**src/rtl/mac_engine.sv**
```systemverilog
// Pipelined multiply-accumulate engine with flush/drain handshake and sticky overflow.
// Define MAC_SATURATE_EN to clamp the accumulator on overflow instead of wrapping.
module mac_engine #(
  parameter int unsigned DATA_W = 8,
  parameter int unsigned ACC_W  = 16,
  parameter int unsigned CNT_W  = 8
) (
  input  logic              clk,
  input  logic              rst,
  input  logic              in_valid,
  output logic              in_ready,
  input  logic [DATA_W-1:0] a,
  input  logic [DATA_W-1:0] b,
  input  logic              signed_mode,
  input  logic              clr,
  input  logic              flush,
  output logic [ACC_W-1:0]  acc_out,
  output logic              out_valid,
  output logic              done,
  output logic [CNT_W-1:0]  op_count,
  output logic              ovf
);

  localparam int unsigned PROD_W = 2 * DATA_W;

  if (ACC_W < PROD_W) begin : g_acc_w_check
    $error("mac_engine: ACC_W must be at least 2*DATA_W");
  end

  localparam logic [PROD_W-1:0] OPND_HI = ~PROD_W'({DATA_W{1'b1}});
  localparam logic [ACC_W-1:0]  PROD_HI = ~ACC_W'({PROD_W{1'b1}});
  localparam logic [ACC_W-1:0]  S_MAX   = {1'b0, {(ACC_W-1){1'b1}}};
  localparam logic [ACC_W-1:0]  S_MIN   = {1'b1, {(ACC_W-1){1'b0}}};
  localparam logic [ACC_W-1:0]  U_MAX   = {ACC_W{1'b1}};

  typedef enum logic [1:0] {RUN, DRAIN, DONE} state_t;

  state_t              state;
  logic                v1, v2;
  logic                m1, m2;
  logic [DATA_W-1:0]   a1, b1;
  logic [PROD_W-1:0]   p2;
  logic                accept;

  // Ready only in RUN; reset blocks acceptance immediately, not one edge later
  assign in_ready = (state == RUN) && !rst;
  assign accept   = in_valid && in_ready;

  // Stage 2 multiply: extend operands to product width so one multiplier serves both modes
  logic [PROD_W-1:0] ax_c, bx_c, prod_c;
  always_comb begin
    ax_c   = PROD_W'(a1) | ((m1 && a1[DATA_W-1]) ? OPND_HI : '0);
    bx_c   = PROD_W'(b1) | ((m1 && b1[DATA_W-1]) ? OPND_HI : '0);
    prod_c = ax_c * bx_c;
  end

  // Stage 3 add with mode-dependent overflow detection
  logic [ACC_W-1:0] ext_c, acc_nxt_c;
  logic [ACC_W:0]   sum_c;
  logic             ovf_c;
  always_comb begin
    ext_c = ACC_W'(p2) | ((m2 && p2[PROD_W-1]) ? PROD_HI : '0);
    sum_c = {1'b0, acc_out} + {1'b0, ext_c};
    if (m2) begin
      ovf_c = (acc_out[ACC_W-1] == ext_c[ACC_W-1]) && (sum_c[ACC_W-1] != acc_out[ACC_W-1]);
    end else begin
      ovf_c = sum_c[ACC_W];
    end
`ifdef MAC_SATURATE_EN
    if (ovf_c) begin
      if (m2) begin
        acc_nxt_c = acc_out[ACC_W-1] ? S_MIN : S_MAX;
      end else begin
        acc_nxt_c = U_MAX;
      end
    end else begin
      acc_nxt_c = sum_c[ACC_W-1:0];
    end
`else
    acc_nxt_c = sum_c[ACC_W-1:0];
`endif
  end

  always_ff @(posedge clk) begin
    if (rst) begin
      state     <= RUN;
      v1        <= 1'b0;
      v2        <= 1'b0;
      m1        <= 1'b0;
      m2        <= 1'b0;
      a1        <= '0;
      b1        <= '0;
      p2        <= '0;
      acc_out   <= '0;
      out_valid <= 1'b0;
      done      <= 1'b0;
      op_count  <= '0;
      ovf       <= 1'b0;
    end else begin
      v1 <= accept;
      if (accept) begin
        a1 <= a;
        b1 <= b;
        m1 <= signed_mode;
      end
      v2        <= v1 && !clr;
      p2        <= prod_c;
      m2        <= m1;
      out_valid <= v2 && !clr;
      done      <= 1'b0;

      if (clr) begin
        // Stage 1 survives so an operation accepted now starts the new sum
        acc_out  <= '0;
        op_count <= '0;
        ovf      <= 1'b0;
        state    <= RUN;
      end else begin
        if (v2) begin
          acc_out <= acc_nxt_c;
          ovf     <= ovf | ovf_c;
          if (op_count != {CNT_W{1'b1}}) begin
            op_count <= op_count + CNT_W'(1);
          end
        end
        case (state)
          RUN: begin
            if (flush) state <= DRAIN;
          end
          DRAIN: begin
            if (!v1 && !v2) begin
              state <= DONE;
              done  <= 1'b1;
            end
          end
          DONE:    state <= RUN;
          default: state <= RUN;
        endcase
      end
    end
  end

endmodule

```
**config.mk**
```make
export PLATFORM = ihp-sg13g2
export DESIGN_NAME = mac_engine
export DESIGN_NICKNAME = d
export VERILOG_FILES = /design/src/rtl/mac_engine.sv
export SDC_FILE = /design/constraint.sdc
export NUM_CORES = 1
export LEC_CHECK = 0
export CAP_MARGIN = 30
export CORE_ASPECT_RATIO = 0.5
export CORE_MARGIN = 30
export CORE_UTILIZATION = 60
export DETAILED_ROUTE_END_ITERATION = 8
export DONT_BUFFER_PORTS = 1
export PLACE_DENSITY_LB_ADDON = 0.1
export SETUP_SLACK_MARGIN = 0.4
export SYNTH_ARGS = -nofsm -noshare
export SYNTH_HDL_FRONTEND = slang
export SYNTH_SLANG_ARGS = --single-unit
```
**constraint.sdc**
```tcl
create_clock -name clk -period 3.2 [get_ports clk]
set_input_delay 0.64 -clock clk [delete_from_list [all_inputs] [get_ports clk]]
set_output_delay 0.64 -clock clk [all_outputs]
set_load 0.005 [all_outputs]
```
==> results.cfg <==
[die]
n_tap_cell = 0
pin_count = 50
die_x_um = 277
fp.dieH_um = 169
start_util_pct = 61.8
core-area_um2 = 22900
rows = 28
dieArea_um2 = 46700

[final_layout]
layout-drive-gt1-share_pct = 7.81
instances_no_fill = 1344
areaGrowthSynthToFinish_pct = 15.6
final_common_cell = buf_1
fin_util_pct = 71.4
antenna_cells = 0
mostFrequentLayoutCells = 150 x buf_1, 143 x xnor2_1, 142 x nand2_1
nNetsFinal = 1353

[global_route]
overflow = 0
grt_pass1_wl_um = 44700
grt_pass1_vias = 7330
antenna_found_initial = 0
grt_usage_pct = 7.79
grt_max_degree = 36

[routing]
drt-total-wl_um = 28300
drtIter0Drc = 354
wl_per_cell_um = 21.1
firstDrtPassIters = 5
drc = 0
detail-route-antenna-nets = 0
vias_per_cell = 5.86
vias = 7881

[clocking]
clockRootBuffer = buf_8
cts-buffers-inserted = 17
htree_levels = 4
cts_hold_buf = 0
cts_buffer_depth = 2
cts.reportedPaths.clkPinSlew_ns = 0.03
cts_tree = built
clock_latency_ns = 0.30
clock-sinks = 65

[critical_path]
worstPathRequired_ns = 3.38
reg2reg_to = ext_c[15]
critPathCaptureType = register
r2r_setup_slack_ns = 0.04
ff2ff_path_depth = 24
start_kind = register
r2r-start = b1[3]
critPathArrivalTime_ns = 3.34
critPathKind = register to register
crit_path_start = b1[3]
cp_max_fo = 7

[power]
finalPower_mw = 2.80
powerDensity_nw_per_um2 = 171
ir_worst_vdd_mv = 3.92
leakagePower_nw = 495

[sta]
finClkSkew_ns = 0.0125
final.setup.tns_ns = 0
period_needed_ns = 3.16
setup_ws_ns = 0.0424
drv_fanout = 1
finalSetupViolCount = 0
timing.final.crit_share_pct = 98.7
rsz0062_at_grt = true
worst_pin_slew_ns = 0.333
fmax_ghz = 0.317
slew_headroom_pct = 86.7
maxSlewViolCount = 0
finalHoldViolations = 0

[placement]
dp_hpwl_um = 21900
dp.cells = 1270
place_ws_ns = -0.101
place_congestion = 0.481
port_buffers = 0

[synthesis]
netlist_instances = 1136
yosys_warnings = 1
synth_area_leaders = dfrbpq_1 23%, xnor2_1 15%, nand2_1 7.7%
avgSynthCellArea_um2 = 12.5
syn-cell-area_um2 = 14100
yosys.area.top_type_share_pct = 22.5
netlist.top_cell.by_area = dfrbpq_1
ys_seq_area_share_pct = 22.5
ys_ff_latch = 65
yosysUniqueCellTypes = 36
ys.flop_type = dfrbpq_1

[min_path]
min_path_type = register to register
holdPathEnd = v2
whs_path_depth = 1
holdCritStartpoint = v1

[outcome]
status = finished with violations
violations = max-fanout violations

[run]
max_cap_violations = 0
## worst max-delay path by stage
stage | end | slack (ns) | cells after the start
finish | ext_c[15] | 0.04 | 24
global route | ext_c[15] | -0.19 | 23
CTS | ext_c[15] | 0.10 | 22
detailed placement | ext_c[15] | -0.10 | 22
global placement | ext_c[15] | -0.008 | 21
floorplan | ext_c[15] | 0.20 | 21
## worst max-delay path: stages (launching register included)
cell and delay, ns:
dfrbpq_2 0.23, nand2_2 0.08, xor2_1 0.15, xor2_1 0.23
buf_1 0.12, nand2_1 0.05, a221oi_1 0.15, xnor2_1 0.15
xnor2_1 0.14, buf_1 0.16, nand2b_1 0.08, a221oi_1 0.19
or4_1 0.14, or4_1 0.09, nand4_1 0.10, buf_2 0.12
a221oi_1 0.12, buf_2 0.13, buf_1 0.08, o21ai_1 0.06
nand2b_1 0.05, nand3_1 0.07, a221oi_1 0.18, xnor2_1 0.13
nor2_1 0.05
## state kept, by name (all words and copies together), names as in the netlist, 2 cells and up
register  count
ext_c        16
b1            8
op_count      8
acc_out      16
a1            8
state         2
## power by group
group	switching (mW)	internal (mW)
clock	0.323	0.761
sequential	0.0298	1.15
combinational	0.292	0.243
## cells in the mapped netlist, types with 2 or more instances
cell / n
buf_1: 59
nor3_1: 14
a221oi_1: 20
inv_1: 32
a21o_1: 24
nand3_1: 40
nor2b_1: 33
a21oi_1: 64
nand3b_1: 8
nor2_1: 133
nand2_2: 6
and2_1: 42
o21ai_1: 91
nor4_1: 5
nand2_1: 151
or3_1: 4
xor2_1: 70
or2_1: 20
buf_2: 9
dfrbpq_1: 65
buf_8: 7
mux2_1: 32
nor2_2: 2
buf_4: 3
xnor2_1: 143
nand2b_1: 18
nand4_1: 7
and3_1: 9
a22oi_1: 15
and4_1: 3
or4_1: 2
## layout make-up
| class | instances | area, um2 |
|---|---|---|
| Sequential cell | 65 | 3210 |
| Timing Repair Buffer | 191 | 1560 |
| Tie cell | 65 | 472 |
| Inverter | 32 | 174 |
| Fill cell | 1154 | 6550 |
| Clock buffer | 17 | 749 |
| Clock inverter | 15 | 81.6 |
| Multi-Input combinational cell | 959 | 10100 |
## cell families after synthesis
group	Yosys count	synth area share [%]
simple gates	500	29.6
compound gates	214	15.3
xor+xnor	213	21.9
buf+inv	111	6.63
flops	65	22.5
mux	32	4.10
other cells	1	0.0513
## stage by stage
| stage | hold slack, ns | instance area [um2] |
|---|---|---|
| floorplan | 0.253 | 14600 |
| global placement | 0.263 | 15000 |
| detailed placement | 0.269 | 15000 |
| CTS | 0.272 | 16100 |
| global route | 0.280 | 16400 |
| finish | 0.275 | 16400 |
## timing repair
action / CTS / global route
pin swaps: 35 / 43
endpoints found under the setup margin: 3 / 5
setup buffers: 20 / 22
resized for setup: 32 / 21
## per-layer routing
layer | wire, um | GRT usage (%)
Metal2 | 15500 | 20.5
Metal3 | 11500 | 11.6
Metal4 | 1270 | 0.102
Metal5 | 8 | 0
(Power assumes the default switching activity.)
